==> src/rtl/jlsemi_util_clksw_pkg.sv <==
// Shared types and constants for the clock-switch sequencer.
package jlsemi_util_clksw_pkg;

  typedef enum logic [1:0] {
    ST_IDLE   = 2'd0,
    ST_GATE   = 2'd1,
    ST_SETTLE = 2'd2
  } clksw_state_e;

  localparam int unsigned SW_CNT_W   = 8;
  localparam int unsigned MIN_CYCLES = 1;

  // A window length is usable when it is at least one cycle and its
  // reload value (cycles-1) fits in the counter.
  function automatic bit cycles_ok(input int unsigned cycles, input int unsigned cnt_w);
    return (cycles >= MIN_CYCLES) && (64'(cycles) <= (64'd1 << cnt_w));
  endfunction

endpackage

==> src/rtl/jlsemi_util_clksw_dncnt.sv <==
// Loadable down-counter with zero flag; reused for the gate and settle windows.
module jlsemi_util_clksw_dncnt #(
  parameter int unsigned CNT_W = 8
) (
  input  logic             clk_i,
  input  logic             rst_i,
  input  logic             load_i,
  input  logic [CNT_W-1:0] load_val_i,
  input  logic             dec_i,
  output logic             zero_o
);

  logic [CNT_W-1:0] cnt_q;

  always_ff @(posedge clk_i) begin
    if (rst_i) begin
      cnt_q <= '0;
    end else if (load_i) begin
      cnt_q <= load_val_i;
    end else if (dec_i && (cnt_q != '0)) begin
      cnt_q <= cnt_q - 1'b1;
    end
  end

  assign zero_o = (cnt_q == '0);

endmodule

==> src/rtl/jlsemi_util_clksw_ctrl.sv <==
// Clock-switch sequencer: gate, quiet window, flip mux select, settle, ungate.
module jlsemi_util_clksw_ctrl
  import jlsemi_util_clksw_pkg::*;
#(
  parameter int unsigned GATE_CYCLES   = 4,
  parameter int unsigned SETTLE_CYCLES = 8,
  parameter logic        RESET_SEL     = 1'b0,
  parameter int unsigned CNT_W         = 8
) (
  input  logic                clk_i,
  input  logic                rst_i,
  input  logic                req_vld_i,
  input  logic                req_sel_i,
  output logic                req_rdy_o,
  input  logic                dft_test_clk_en_i,
  output logic                sel_o,
  output logic                clk_gate_en_o,
  output logic                busy_o,
  output logic                done_o,
  output logic [SW_CNT_W-1:0] sw_cnt_o
);

  if (!cycles_ok(GATE_CYCLES, CNT_W)) begin : g_bad_gate_cycles
    $error("GATE_CYCLES must be >= 1 and fit in CNT_W bits");
  end
  if (!cycles_ok(SETTLE_CYCLES, CNT_W)) begin : g_bad_settle_cycles
    $error("SETTLE_CYCLES must be >= 1 and fit in CNT_W bits");
  end

  localparam logic [CNT_W-1:0] GATE_LOAD   = CNT_W'(GATE_CYCLES - 1);
  localparam logic [CNT_W-1:0] SETTLE_LOAD = CNT_W'(SETTLE_CYCLES - 1);

  clksw_state_e        state_q, state_d;
  logic                sel_q, sel_d;
  logic                tgt_q, tgt_d;
  logic                gate_en_q, gate_en_d;
  logic                done_q, done_d;
  logic                noop_pend_q, noop_pend_d;
  logic [SW_CNT_W-1:0] sw_cnt_q, sw_cnt_d;

  logic             accept;
  logic             cnt_load;
  logic [CNT_W-1:0] cnt_load_val;
  logic             cnt_dec;
  logic             cnt_zero;

  jlsemi_util_clksw_dncnt #(
    .CNT_W (CNT_W)
  ) u_dncnt (
    .clk_i      (clk_i),
    .rst_i      (rst_i),
    .load_i     (cnt_load),
    .load_val_i (cnt_load_val),
    .dec_i      (cnt_dec),
    .zero_o     (cnt_zero)
  );

  assign req_rdy_o = (state_q == ST_IDLE) & ~dft_test_clk_en_i & ~rst_i;
  assign accept    = req_vld_i & req_rdy_o;

  always_comb begin
    state_d      = state_q;
    sel_d        = sel_q;
    tgt_d        = tgt_q;
    gate_en_d    = gate_en_q;
    sw_cnt_d     = sw_cnt_q;
    noop_pend_d  = 1'b0;
    // A no-op accept is acknowledged one edge later than a real completion.
    done_d       = noop_pend_q;
    cnt_load     = 1'b0;
    cnt_load_val = '0;
    cnt_dec      = 1'b0;

    unique case (state_q)
      ST_IDLE: begin
        if (accept) begin
          if (req_sel_i != sel_q) begin
            tgt_d        = req_sel_i;
            gate_en_d    = 1'b0;
            cnt_load     = 1'b1;
            cnt_load_val = GATE_LOAD;
            state_d      = ST_GATE;
          end else begin
            noop_pend_d  = 1'b1;
          end
        end
      end
      ST_GATE: begin
        if (cnt_zero) begin
          sel_d        = tgt_q;
          cnt_load     = 1'b1;
          cnt_load_val = SETTLE_LOAD;
          state_d      = ST_SETTLE;
        end else begin
          cnt_dec      = 1'b1;
        end
      end
      ST_SETTLE: begin
        if (cnt_zero) begin
          gate_en_d = 1'b1;
          done_d    = 1'b1;
          sw_cnt_d  = sw_cnt_q + 1'b1;
          state_d   = ST_IDLE;
        end else begin
          cnt_dec   = 1'b1;
        end
      end
      default: begin
        state_d = ST_IDLE;
      end
    endcase
  end

  always_ff @(posedge clk_i) begin
    if (rst_i) begin
      state_q     <= ST_IDLE;
      sel_q       <= RESET_SEL;
      tgt_q       <= RESET_SEL;
      gate_en_q   <= 1'b1;
      done_q      <= 1'b0;
      noop_pend_q <= 1'b0;
      sw_cnt_q    <= '0;
    end else begin
      state_q     <= state_d;
      sel_q       <= sel_d;
      tgt_q       <= tgt_d;
      gate_en_q   <= gate_en_d;
      done_q      <= done_d;
      noop_pend_q <= noop_pend_d;
      sw_cnt_q    <= sw_cnt_d;
    end
  end

  assign sel_o         = sel_q;
  assign clk_gate_en_o = gate_en_q | dft_test_clk_en_i;
  assign busy_o        = (state_q != ST_IDLE);
  assign done_o        = done_q;
  assign sw_cnt_o      = sw_cnt_q;

endmodule

==> config.mk <==
export PLATFORM = ihp-sg13g2
export DESIGN_NAME = jlsemi_util_clksw_ctrl
export DESIGN_NICKNAME = d
export VERILOG_FILES = /design/src/rtl/jlsemi_util_clksw_pkg.sv /design/src/rtl/jlsemi_util_clksw_dncnt.sv /design/src/rtl/jlsemi_util_clksw_ctrl.sv
export SDC_FILE = /design/constraint.sdc
export NUM_CORES = 1
export LEC_CHECK = 0
export BUFFER_PORTS_ARGS = -buffer_cell sg13g2_buf_2
export CAP_MARGIN = 20
export CORE_MARGIN = 20
export CORE_UTILIZATION = 56
export DETAILED_ROUTE_END_ITERATION = 6
export GPL_TIMING_DRIVEN = 0
export PLACE_DENSITY = 0.84
export SLEW_MARGIN = 20
export SYNTH_ARGS = -nofsm -noshare
export SYNTH_HDL_FRONTEND = slang
export SYNTH_SLANG_ARGS = --single-unit
==> constraint.sdc <==
create_clock -name clk_i -period 3.2 [get_ports clk_i]
set_input_delay 0 -clock clk_i [delete_from_list [all_inputs] [get_ports clk_i]]
set_output_delay 0 -clock clk_i [all_outputs]
set_load 0.01 [all_outputs]
Word level (Yosys, flattened, before mapping)
Cells that the tools add are included.
{ "totals": {"output_inout_bits": 13, "word_cells": 63, "regBits": 23, "in_bits": 5} }
{ "op_classes": {"muxes": 24, "bitwise_logic": 8, "addsub": 2, "n_reduce_logical": 14, "n_eq_ne": 7} }
{ "op_table": {"columns": ["op", "n"], "rows": [
  ["$mux W8", 2],
  ["$mux W2", 6],
  ["$mux W1", 11],
  ["$add A8 B1 Y8 const B", 1],
  ["$logic_not A8 Y1", 1],
  ["$reduce_and A4 Y1", 2],
  ["$reduce_bool A8 Y1", 1],
  ["$sub A8 B1 Y8 const B", 1],
  ["$ne A2 B2 Y1 const B", 3],
  ["$pmux W2 S3", 1],
  ["$pmux W3 S2", 1],
  ["$reduce_bool A2 Y1", 3],
  ["$not A1 Y1", 4],
  ["$pmux W1 S2", 2],
  ["$reduce_and A2 Y1", 2],
  ["$and A1 B1 Y1", 3],
  ["$mux W3", 1],
  ["$reduce_and A3 Y1", 1],
  ["$reduce_or A3 Y1", 1],
  ["$eq A2 B1 Y1 const B", 1],
  ["$eq A2 B2 Y1 const B", 1],
  ["$logic_not A2 Y1", 1],
  ["$ne A2 B1 Y1 const B", 1],
  ["$reduce_or A2 Y1", 1],
  ["3 further kinds", 3]
]} }

Logic depth before layout (Yosys ltp)
Gate-level depths: netlist of the first run.
{ "depth": {"depth_word": 7, "mapped_depth": 6, "depth_no_buf": 5} }

By module
From an unflattened synthesis of the first run, not the netlist that was laid out.
{ "hier_totals": {"hier_cells": 143, "area_unflattened_um2": 2295.2} }
{ "modules_own_cells": {"columns": ["mod", "area_each_um2", "seq_area_each_um2", "cells_per_inst", "n_inst"], "rows": [
  ["jlsemi_util_clksw_ctrl", 1382.6, 734.8, 80, 1],
  ["jlsemi_util_clksw_dncnt", 912.6, 391.9, 63, 1]
]} }

Worst setup path before layout of the first run
No wires, ideal clock.
{ "synth_path": {"path_kind": "reg2reg", "from": "reg u_dncnt.cnt_q[0]", "to": "reg sw_cnt_q[7] (netlist: sw_cnt_o[7])", "path_stages_with_launch": 7, "t_required_ns": 3.074, "setup_ns": 0.126, "path_buffers": 1, "slack_ns": 1.941, "period_less_slack_ns": 1.259, "t_arrival_ns": 1.133, "cell_sequence": "dfrbpq_1 buf_8 or3_2 nor4_2 nand4_1 or4_1 a21oi_1"} }
{ "synth_via": {"elab_chain_len": 2} }
{ "synth_lines": {"columns": ["element", "line", "text"], "rows": [
  ["start: declaration", "jlsemi_util_clksw_dncnt.sv:13", "logic [CNT_W-1:0] cnt_q;"],
  ["start signal: assignment", "jlsemi_util_clksw_dncnt.sv:19", "cnt_q <= load_val_i;"],
  ["start signal: assignment", "jlsemi_util_clksw_dncnt.sv:21", "cnt_q <= cnt_q - 1'b1;"],
  ["$logic_not A8 Y1", "jlsemi_util_clksw_dncnt.sv:25", "assign zero_o = (cnt_q == '0);"],
  ["$reduce_and A2 Y1 (no line)", null, null],
  ["end signal: assignment", "jlsemi_util_clksw_ctrl.sv:130", "sw_cnt_q <= sw_cnt_d;"],
  ["end: declaration", "jlsemi_util_clksw_ctrl.sv:39", "logic [SW_CNT_W-1:0] sw_cnt_q, sw_cnt_d;"]
]} }
No other way between the ends.
A chain may end at the register's enable or synchronous reset.

Worst setup path after layout of the first run
{ "layout_path": {"from": "reg u_dncnt.cnt_q[0]", "to": "reg u_dncnt.cnt_q[4]"} }
{ "layout_via": {"elab_chain_len": 5, "elab_cells_between_ends": 11, "cone_classes": "1 x add/sub; 6 x mux; 4 x reduce/logical"} }
{ "layout_lines": {"columns": ["element"], "rows": [
  ["branches (longest 5 deep; another with $sub A8 B1 Y8)"]
]} }
Parallel ways; which one is timed is not known. The select of a mux whose other input is x is not followed.

==> results by group, run 1 <==
Outcome
  – Outcome: complete, no violations

Detailed routing
  – Via count: 1057
  – Vias per cell: 5.593
  – Drt total wl: 3973 um
  – Detailed-route wire length per cell: 21.02 um
  – Post-route ant nets: 0
  – Drt first pass iters: 4
  – Drt drc: 0
  – Iter 0 DRT Violations: 100

Global routing
  – Number of global-route vias before repair: 1086
  – Initial antenna violation count: 0
  – Metal3 Resource Use GR: 7.262%
  – Tot GR Track Use: 5.687%
  – Largest net degree at the start of global routing: 9
  – Metal2 Use GR: 16.83%
  – Global route hottest layer: Metal2
  – GRT Metal4 Usage: 0%
  – First-pass GRT wire length: 6638 um
  – Gr ovfl total: 0

STA
  – Max-fanout violation count: 0
  – Final Hold Vio Count: 0
  – RSZ-0062 raised after global routing: no
  – Final min period: 1.505 ns
  – Final setup fails: 0
  – Final Cycle Share: 47.04%
  – Worst Clk Skew: 0.008310 ns
  – Max-slew violations: 0
  – Setup_tns: 0 ns
  – Slew @ Worst Pin: 0.4230 ns
  – Max Fclk: 664.4 MHz
  – Slew headroom: 83.13%

Yosys
  – Number of synthesized register bits: 23
  – Cell area after synthesis: 2243 um^2
  – Post-synth top area cell: dfrbpq_1
  – Post-synthesis cell type count: 30
  – Sequential share of the synthesized area: 50.24%
  – Top_reg_cell synth: dfrbpq_1
  – Syn avg cell area: 16.13 um^2
  – Main area contributors after synthesis: dfrbpq_1 (50%), a21oi_1 (5.3%), xor2_1 (5.2%)
  – Synth warn: 1
  – Post-synth top area share: 50.24%
  – Post-Syn Instances: 139

Finish
  – Post-layout util: 69.75%
  – P&R area growth vs syn: 18.28%
  – ANT cells: 0
  – Fin area: 2653 um^2
  – Final #Nets: 195
  – Share of cells above drive strength 1: 14.29%
  – Most frequent cells in the layout: buf_2 (23), dfrbpq_1 (23), tiehi (23)
  – Filler Cell Count: 182

Flow run
  – Max cap viols: 0

Power and ir drop
  – Leakage power: 84.22 nW
  – Sw Share: 17.62%
  – Power Density: 204.2 nW/um^2
  – VDD IR-drop max: 1412 uV
  – Sw power: 0.09543 mW
  – Comb power frac: 10.2%
  – Share of power burned in registers: 73.0%
  – P_int: 0.4462 mW
  – Clock network power share: 16.8%

Floorplan
  – Die Wd: 103.3 um
  – Tap cells: 0
  – Core Region: 3803 um^2
  – I/O pin total: 18
  – Die Ht: 103.3 um
  – Starting Density: 58.97%
  – Die area: 10670 um^2
  – Placement row count: 16

Critical path
  – Setup CP Type: flip-flop to flip-flop
  – Worst-path maximum fanout: 8
  – Required @ worst endpoint: 3.27 ns
  – CP Depth: 6
  – R2R depth: 6
  – CP max stage delay: 0.39 ns
  – CP arrival: 1.57 ns
  – Crit path cell chain: buf_8 > nor4_1 > a21oi_1 > nor4_1 > a21oi_1 > o21ai_1
  – Setup crit end kind: flip-flop
  – Slowest CP cell: nor4_1
  – Worst setup SP type: flip-flop
  – CP delay by family, top: simple AND/OR/NAND/NOR gates
  – Worst Path Buf+Inv: 1

CTS
  – Clock slew at reported path FFs: 0.07 ns
  – Max Buffers Root-to-Sink: 2
  – Clock tree from TritonCTS: done
  – TritonCTS buffer count: 5
  – H-tree lvl count: 2
  – CTS Root Cell: buf_2
  – Clk sink count: 23
  – Worst-skew pair later-pin latency: 0.20 ns

Hold path
  – Worst hold path depth: 3
  – Min-delay worst type: input port to flip-flop

Place
  – Post-detail-place hpwl: 3044 um
  – Port-buffer cells: 17
  – RePlAce Congestion: 0.4917
  – DP Area: 2586 um^2
tightest hold or removal path: stages:
cell     delay, ns
buf_2         0.07
nand2_1       0.06
nor2_1        0.04
registers in the layout, indices dropped and copies added, names as in the netlist:
name and cells:
done_o 1, u_dncnt.cnt_q 8, state_q 2, gate_en_q 1, sw_cnt_o 8, sel_o 1
noop_pend_q 1, tgt_q 1
cell type report:
class	instances	area (um^2)	area share, %
multi-input cells	101	1007	37.96
plain buffers	4	47.17	1.778
clock inverters	1	5.443	0.2052
flip-flops and latches	23	1127	42.48
repair buffers	22	199.6	7.524
inverters	10	54.43	2.052
clock buffers	5	45.36	1.710
tie cells	23	166.9	6.293
path summary, 6_finish.rpt:
kind	slack (ns)	startpoint	to
hold reg to reg	0.29	noop_pend_q	done_o
setup / recovery	1.69	u_dncnt.cnt_q[0]	u_dncnt.cnt_q[4]
hold / removal	0.006	req_vld_i	noop_pend_q
setup reg to reg	1.69	u_dncnt.cnt_q[0]	u_dncnt.cnt_q[4]
power groups by stage:
stage,Sequential [mW],Combinational (mW),Clock [mW]
final,0.396,0.0552,0.0910
after global placement,0.403,0.0497,0
after detailed placement,0.403,0.0532,0
after floorplan,0.403,0.0393,0
after global routing,0.395,0.0621,0.103
after CTS,0.395,0.0548,0.0947
timing repair:
action,in CTS,in global routing
gates resized for setup,0,0
setup buffers,0,0
hold buffers,1,0
hold endpoints to repair,1,0
through the flow:
step,hold slack [ns],setup WS [ns],instances,power (mW)
3_3_place_gp,0.1925,1.796,178,0.4527
4_1_cts,0.006325,1.726,189,0.5447
5_1_grt,0.02173,1.511,189,0.5602
6_report,0.005608,1.695,189,0.5418
3_5_place_dp,0.1976,1.771,182,0.4562
2_1_floorplan,0.04981,1.941,161,0.4419
routing by layer:
metal	share of wire (%)	routed length [um]	up-vias
Metal4	3.2	129	0
Metal3	36	1415	30
Metal2	61	2429	458
Metal5	0	0	-
Metal1	-	-	569
cell usage after synthesis (3+ instances only):
cell       n
dfrbpq_1  23
nand3_1    4
o21ai_1    9
nand4_1    3
nor4_1     4
and2_1     3
a221oi_1   3
nand2b_1   4
or2_1      3
xor2_1     8
nand2_1   15
nor2b_1    5
a21oi_1   13
nor2_1    12
inv_1     10
logic make-up after synthesis:
| kind of cell | count (synthesis) | share of synthesized area [%] |
|---|---|---|
| DFF | 23 | 50.24 |
| muxes | 1 | 0.8091 |
| and+or+nand+nor | 63 | 25.81 |
| xor gates and xnor gates | 9 | 5.825 |
| buffers and inverters | 14 | 4.531 |
| other | 1 | 0.3236 |
| AOI/OAI and AO/OA | 28 | 12.46 |
(Power assumes the default switching activity.)
==> inputs of run 2 (changes only) <==
Settings changed: CORE_UTILIZATION 56 to 51, PLACE_DENSITY 0.84 to 0.8.
Clock period 3.2 ns to 1.3 ns, I/O delays scaled along.
==> run 2 against run 1 <==
Clock-buffer cell count did not move; die area rose by 6.0%; hold slack improved by 0.044 ns; utilization rose by 1.8 points; via count rose by 4.6%; critical path depth rose by 2; non-clock buffer count rose by 17; wire length rose by 1.3%; critical path type unchanged; register-to-register slack got worse by 1.6 ns.
==> results by group, run 2 (synthesis results as in run 1) <==
STA
  – Final Cycle Share: 95.92% (+49 points)
  – Final Hold Vio Count: 0 (unchanged)
  – Final setup fails: 0 (unchanged)
  – Slew headroom: 91.45% (+8.3 points)
  – Worst Clk Skew: 0.002597 ns (-0.005714 ns)
  – Max-slew violations: 0 (unchanged)
  – Max-fanout violation count: 0 (unchanged)
  – RSZ-0062 raised after global routing: yes
  – Max Fclk: 802.0 MHz (+21%)
  – Final min period: 1.247 ns (-0.2583 ns)
  – Slew @ Worst Pin: 0.2144 ns (-0.2086 ns)

Place
  – Port-buffer cells: 17 (unchanged)
  – RePlAce Congestion: 0.4880 (-0.75%)
  – DP Area: 2586 um^2 (unchanged)
  – Post-detail-place hpwl: 2825 um (-7.2%)

Global routing
  – Gr ovfl total: 0 (unchanged)
  – Initial antenna violation count: 0 (unchanged)
  – Number of global-route vias before repair: 1113 (+2.5%)
  – Tot GR Track Use: 5.206% (-0.48 points)
  – First-pass GRT wire length: 6372 um (-4.0%)
  – Largest net degree at the start of global routing: 9 (unchanged)

Critical path
  – Worst-path maximum fanout: 4 (-4)
  – CP delay by family, top: simple AND/OR/NAND/NOR gates
  – Worst setup SP type: flip-flop
  – Setup CP Type: flip-flop to flip-flop
  – CP max stage delay: 0.20 ns (-0.19 ns)
  – Setup crit end kind: flip-flop
  – CP arrival: 1.33 ns (-0.24 ns)
  – Critical R2R Capture: sw_cnt_o[7]
  – Crit path cell chain: buf_8 > or3_2 > nor4_2 > buf_2 > nand4_1 > buf_2 > or4_1 > a21oi_1
  – R2R depth: 8 (+2)
  – Slowest CP cell: dfrbpq_1
  – Worst reg2reg setup slack: 0.05 ns (-1.64 ns)
  – Reg2Reg Launch Point: u_dncnt.cnt_q[0]
  – Most Frequent Cell on Critical Path: buf_2
  – Worst Path Buf+Inv: 3 (+2)
  – Required @ worst endpoint: 1.38 ns (-1.89 ns)

Hold path
  – Min-delay worst type: input port to flip-flop
  – Worst hold path depth: 4 (+1)
  – Hold Crit Start: dft_test_clk_en_i
  – Worst Hold Path EP: noop_pend_q

Detailed routing
  – Drt first pass iters: 4 (unchanged)
  – Detailed-route wire length per cell: 19.53 um (-7.1%)
  – Iter 0 DRT Violations: 50 (-50%)
  – Via count: 1106 (+4.6%)
  – Vias per cell: 5.369 (-4.0%)
  – Drt drc: 0 (unchanged)
  – Drt total wl: 4024 um (+1.3%)
  – Post-route ant nets: 0 (unchanged)

Power and ir drop
  – Leakage power: 88.00 nW (+4.5%)
  – Power Density: 477.8 nW/um^2 (+130%)
  – VDD IR-drop max: 4535 uV (+220%)
  – Total Power: 1.360 mW (+150%)

Floorplan
  – Die Wd: 106.3 um (+2.9%)
  – Die Ht: 106.3 um (+2.9%)
  – Die area: 11300 um^2 (+6.0%)
  – Core Region: 3977 um^2 (+4.6%)
  – Placement row count: 16 (unchanged)
  – I/O pin total: 18 (unchanged)
  – Tap cells: 0 (unchanged)
  – Starting Density: 56.39% (-2.6 points)

Finish
  – Most frequent cells in the layout: buf_2 (30), dfrbpq_1 (23), tiehi (23)
  – P&R area growth vs syn: 26.94%
  – Final #Nets: 212 (+8.7%)
  – Post-layout util: 71.58% (+1.8 points)
  – ANT cells: 0 (unchanged)
  – Filler Cell Count: 178 (-2.2%)
  – Fin area: 2847 um^2 (+7.3%)
  – Commonest non-fill, non-tap cell in the layout: buf_2
  – Share of cells above drive strength 1: 19.42% (+5.1 points)

CTS
  – TritonCTS buffer count: 5 (unchanged)
  – Clock slew at reported path FFs: 0.07 ns (about the same)
  – Clk sink count: 23 (unchanged)
  – H-tree lvl count: 2 (unchanged)
  – Max Buffers Root-to-Sink: 2 (unchanged)
  – Clock tree from TritonCTS: done
  – CTS Root Cell: buf_2
  – Worst-skew pair later-pin latency: 0.20 ns (about the same)

Outcome
  – Outcome: complete, no violations

Flow run
  – Max cap viols: 0 (unchanged)
run 2: cell types whose count changed in the layout (fill, tap and decap cells not counted), sizes merged:
| cell | before | now |
|---|---|---|
| buf | 30 | 46 |
| dlygate4sd3 | 1 | 2 |
run 2: worst register-to-register path, delay by kind of cell, from the launching register on:
family | cells | stage delay [ns]
compound gates | 1 | 0.06
buf+inv | 3 | 0.31
flops | 1 | 0.20
simple gates | 4 | 0.56
run 2: timing repair:
item | in CTS | in global routing
pin swaps | 4 | 8
resized for setup | 3 | 6
hold endpoints to repair | 2 | 0
cloned | 0 | 0
setup buffers | 11 | 5
hold buffers | 2 | 0
setup endpoints to repair | 10 | 15
run 2: power by group:
part,total (mW),switching (mW),internal [mW]
Sequential,0.975,0.00889,0.966
Combinational,0.162,0.0917,0.0707
Clock,0.223,0.143,0.0793
Total,1.36,0.244,1.12
run 2: final cells by class:
| cell class | instances | area, um^2 | share of cell area, % |
|---|---|---|---|
| clock buffer | 5 | 45.36 | 1.593 |
| clock inverter | 1 | 5.443 | 0.1912 |
| tie | 23 | 166.9 | 5.864 |
| timing repair buffer | 39 | 344.7 | 12.11 |
| sequential | 23 | 1127 | 39.58 |
| multi-input combinational | 101 | 1056 | 37.09 |
| inverter | 10 | 54.43 | 1.912 |
| buffer | 4 | 47.17 | 1.657 |
run 2: routing by layer:
layer	wire length [um]	global-route usage (%)
Metal2	2330	14.24
Metal3	1540	7.472
Metal4	153	0
Metal5	0	0
run 2: how the worst max path moves through the flow:
stage	startpoint	depth (start not counted)	end	slack [ns]
4_1_cts	state_q[0]	7	u_dncnt.cnt_q[6]	0.005
5_1_grt	u_dncnt.cnt_q[0]	9	sw_cnt_o[5]	-0.05
6_report	u_dncnt.cnt_q[0]	8	sw_cnt_o[7]	0.05
3_5_place_dp	u_dncnt.cnt_q[0]	6	sw_cnt_o[7]	-0.12
2_1_floorplan	u_dncnt.cnt_q[0]	6	sw_cnt_o[7]	0.04
3_3_place_gp	u_dncnt.cnt_q[0]	6	sw_cnt_o[7]	-0.11
run 2: stage by stage:
step	hold WS, ns	setup TNS (ns)	cells	setup slack [ns]
CTS	0.04642	0	201	0.004984
finish	0.04914	0	206	0.05306
floorplan	0.04981	0	161	0.04063
detailed placement	0.2037	-0.6144	182	-0.1186
global route	0.04737	-0.1326	206	-0.04643
global placement	0.1925	-0.2297	178	-0.1122
==> inputs of run 3 (changes only) <==
Settings changed: CORE_UTILIZATION 51 to 46, PLACE_DENSITY 0.8 to 0.74.
==> run 3 against run 2 <==
Critical path type unchanged; hold slack got worse by 0.043 ns; clock skew is 0.0033 ns higher; die area is 6.7% higher; non-clock buffer count is 3 lower; largest cell class unchanged; critical path depth down 1; sequential power grew 0.6%; combinational power down 5%; first-iteration DRC count is 44% higher; highest routed layer unchanged; clock power grew 35%; fmax rose by 0.90%; design area decreased by 0.19%.
==> results by group, run 3 (synthesis results as in run 1) <==
Outcome
  – Outcome: complete, no violations

Place
  – Pre-CTS WS: -0.1590 ns (-0.04034 ns)
  – Placed cells: 182 (unchanged)
  – Post-detail-place hpwl: 2908 um (+2.9%)
  – RePlAce Congestion: 0.4863 (-0.35%)
  – Port-buffer cells: 17 (unchanged)
  – DP Area: 2586 um^2 (unchanged)

Finish
  – Filler Cell Count: 245 (+38%)
  – Final #Nets: 209 (-1.4%)
  – ANT cells: 0 (unchanged)
  – Post-route non-filler standard cell count: 203 (-1.5%)
  – Fin area: 2841 um^2 (-0.19%)
  – P&R area growth vs syn: 26.70%
  – Most frequent cells in the layout: dfrbpq_1 (23), tiehi (23), buf_2 (22)
  – Share of cells above drive strength 1: 19.21% (-0.21 points)
  – Post-layout util: 63.53% (-8.0 points)

STA
  – Final setup fails: 0 (unchanged)
  – Max-fanout violation count: 0 (unchanged)
  – Final Cycle Share: 95.07% (-0.85 points)
  – Max Fclk: 809.1 MHz (+0.90%)
  – Max-slew violations: 0 (unchanged)
  – Slew headroom: 90.82% (-0.63 points)
  – Worst Clk Skew: 0.005944 ns (+0.003347 ns)
  – Setup WS post-layout: 0.06412 ns (+0.01106 ns)
  – Final min period: 1.236 ns (-0.01106 ns)
  – Slew @ Worst Pin: 0.2301 ns (+0.01570 ns)
  – Final Hold Vio Count: 0 (unchanged)

Power and ir drop
  – VDD IR-drop max: 4314 uV (-4.9%)
  – Power Density: 505.4 nW/um^2 (+5.8%)
  – Sw power: 0.2549 mW (+4.5%)
  – Leakage power: 111.8 nW (+27%)
  – Share of power burned in registers: 68.3% (-3.4 points)
  – P_int: 1.181 mW (+5.8%)
  – Sw Share: 17.75% (-0.19 points)
  – Comb power frac: 10.7% (-1.2 points)
  – Clock network power share: 21.0% (+4.6 points)

CTS
  – TritonCTS buffer count: 5 (unchanged)
  – H-tree lvl count: 2 (unchanged)
  – Clock tree from TritonCTS: done
  – CTS Root Cell: buf_4
  – Max Buffers Root-to-Sink: 2 (unchanged)
  – Worst-skew pair later-pin latency: 0.20 ns (about the same)
  – Post-CTS Hold Buffers: 0 (-2)
  – Clock slew at reported path FFs: 0.05 ns (-0.02 ns)
  – Clk sink count: 23 (unchanged)

Global routing
  – First-pass GRT wire length: 6300 um (-1.1%)
  – Gr ovfl total: 0 (unchanged)
  – Largest net degree at the start of global routing: 9 (unchanged)
  – Number of global-route vias before repair: 1041 (-6.5%)
  – Tot GR Track Use: 4.717% (-0.49 points)
  – Initial antenna violation count: 0 (unchanged)

Critical path
  – Setup CP Type: flip-flop to flip-flop
  – Worst setup SP type: flip-flop
  – Setup crit end kind: flip-flop
  – CP delay by family, top: simple AND/OR/NAND/NOR gates
  – CP arrival: 1.31 ns (-0.02 ns)
  – CP max stage delay: 0.19 ns (about the same)
  – Required @ worst endpoint: 1.37 ns (about the same)
  – Worst-path maximum fanout: 5 (+1)
  – Worst Path Buf+Inv: 2 (-1)
  – Crit path cell chain: buf_8 > or3_2 > nor4_2 > nand4_1 > buf_2 > or4_1 > a21oi_2
  – Slowest CP cell: dfrbpq_1

Detailed routing
  – Detailed-route wire length per cell: 20.14 um (+3.1%)
  – Post-route ant nets: 0 (unchanged)
  – Drt total wl: 4088 um (+1.6%)
  – Drt first pass iters: 4 (unchanged)
  – Drt drc: 0 (unchanged)
  – Vias per cell: 5.414 (+0.84%)
  – Via count: 1099 (-0.63%)
  – Iter 0 DRT Violations: 72 (+44%)

Floorplan
  – Starting Density: 50.14% (-6.2 points)
  – Tap cells: 0 (unchanged)
  – Die Wd: 109.8 um (+3.3%)
  – Die area: 12060 um^2 (+6.7%)
  – Core Region: 4473 um^2 (+12%)
  – Placement row count: 17 (+1)
  – Die Ht: 109.8 um (+3.3%)
  – I/O pin total: 18 (unchanged)

Hold path
  – Min-delay worst type: input port to flip-flop

Flow run
  – Max cap viols: 0 (unchanged)
run 3: changes by cell type in the layout (fill, tap and decap cells not counted):
cell           previous run  this run
a21oi_1                  13        12
a21oi_2                   0         1
buf_1                    15        16
buf_2                    30        22
buf_4                     0         6
dlygate4sd3_1             2         0
run 3: power by group through the flow:
stage	logic, mW	registers [mW]	clock network [mW]
5_1_grt	0.171	0.981	0.337
2_1_floorplan	0.0968	0.991	0
6_report	0.154	0.981	0.301
3_5_place_dp	0.130	0.992	0
4_1_cts	0.138	0.979	0.308
3_3_place_gp	0.123	0.992	0
run 3: per-stage QoR:
stage | TNS [ns] | power (mW) | hold WS [ns]
after global placement | -0.2430 | 1.115 | 0.1943
after floorplan | 0 | 1.088 | 0.04981
after detailed placement | -0.5760 | 1.122 | 0.2036
after global routing | -0.03316 | 1.488 | 0.001147
final | 0 | 1.436 | 0.005801
after CTS | 0 | 1.426 | 0.0007524
run 3: area by class of cell:
class / count / area [um^2] / area share (%)
Multi-Input combinational cell: 101 / 1061 / 37.36
Clock buffer: 5 / 72.58 / 2.554
Clock inverter: 1 / 5.443 / 0.1916
Sequential cell: 23 / 1127 / 39.66
Buffer: 4 / 47.17 / 1.660
Tie cell: 23 / 166.9 / 5.875
Inverter: 10 / 54.43 / 1.916
Timing Repair Buffer: 36 / 306.6 / 10.79
run 3: path summary, 6_finish.rpt:
check,startpoint,to,slack (ns),cells past startpoint
setup / recovery,u_dncnt.cnt_q[0],sw_cnt_o[7],0.06,7
setup reg to reg,u_dncnt.cnt_q[0],sw_cnt_o[7],0.06,7
hold reg to reg,noop_pend_q,done_o,0.28,2
hold / removal,req_sel_i,tgt_q,0.006,3
run 3: worst reg2reg max path, stage delays in order (launching register included):
cell and delay [ns]:
dfrbpq_1 0.19, buf_8 0.08, or3_2 0.19, nor4_2 0.15, nand4_1 0.15, buf_2 0.12
or4_1 0.17, a21oi_2 0.07
run 3: routing by layer:
layer / vias up / wire length [um] / part of all wire [%] / GRT usage [%]
Metal5: - / 0 / 0 / 0
Metal4: 0 / 88 / 2.2 / 0
Metal3: 31 / 1621 / 40 / 7.001
Metal2: 468 / 2379 / 58 / 12.60
Metal1: 600 / - / - / -
run 3: repair_timing:
| item | CTS | global route |
|---|---|---|
| setup buffers | 5 | 10 |
| resized for setup | 4 | 6 |
| pin swaps | 3 | 5 |
| endpoints found under the setup margin | 9 | 17 |
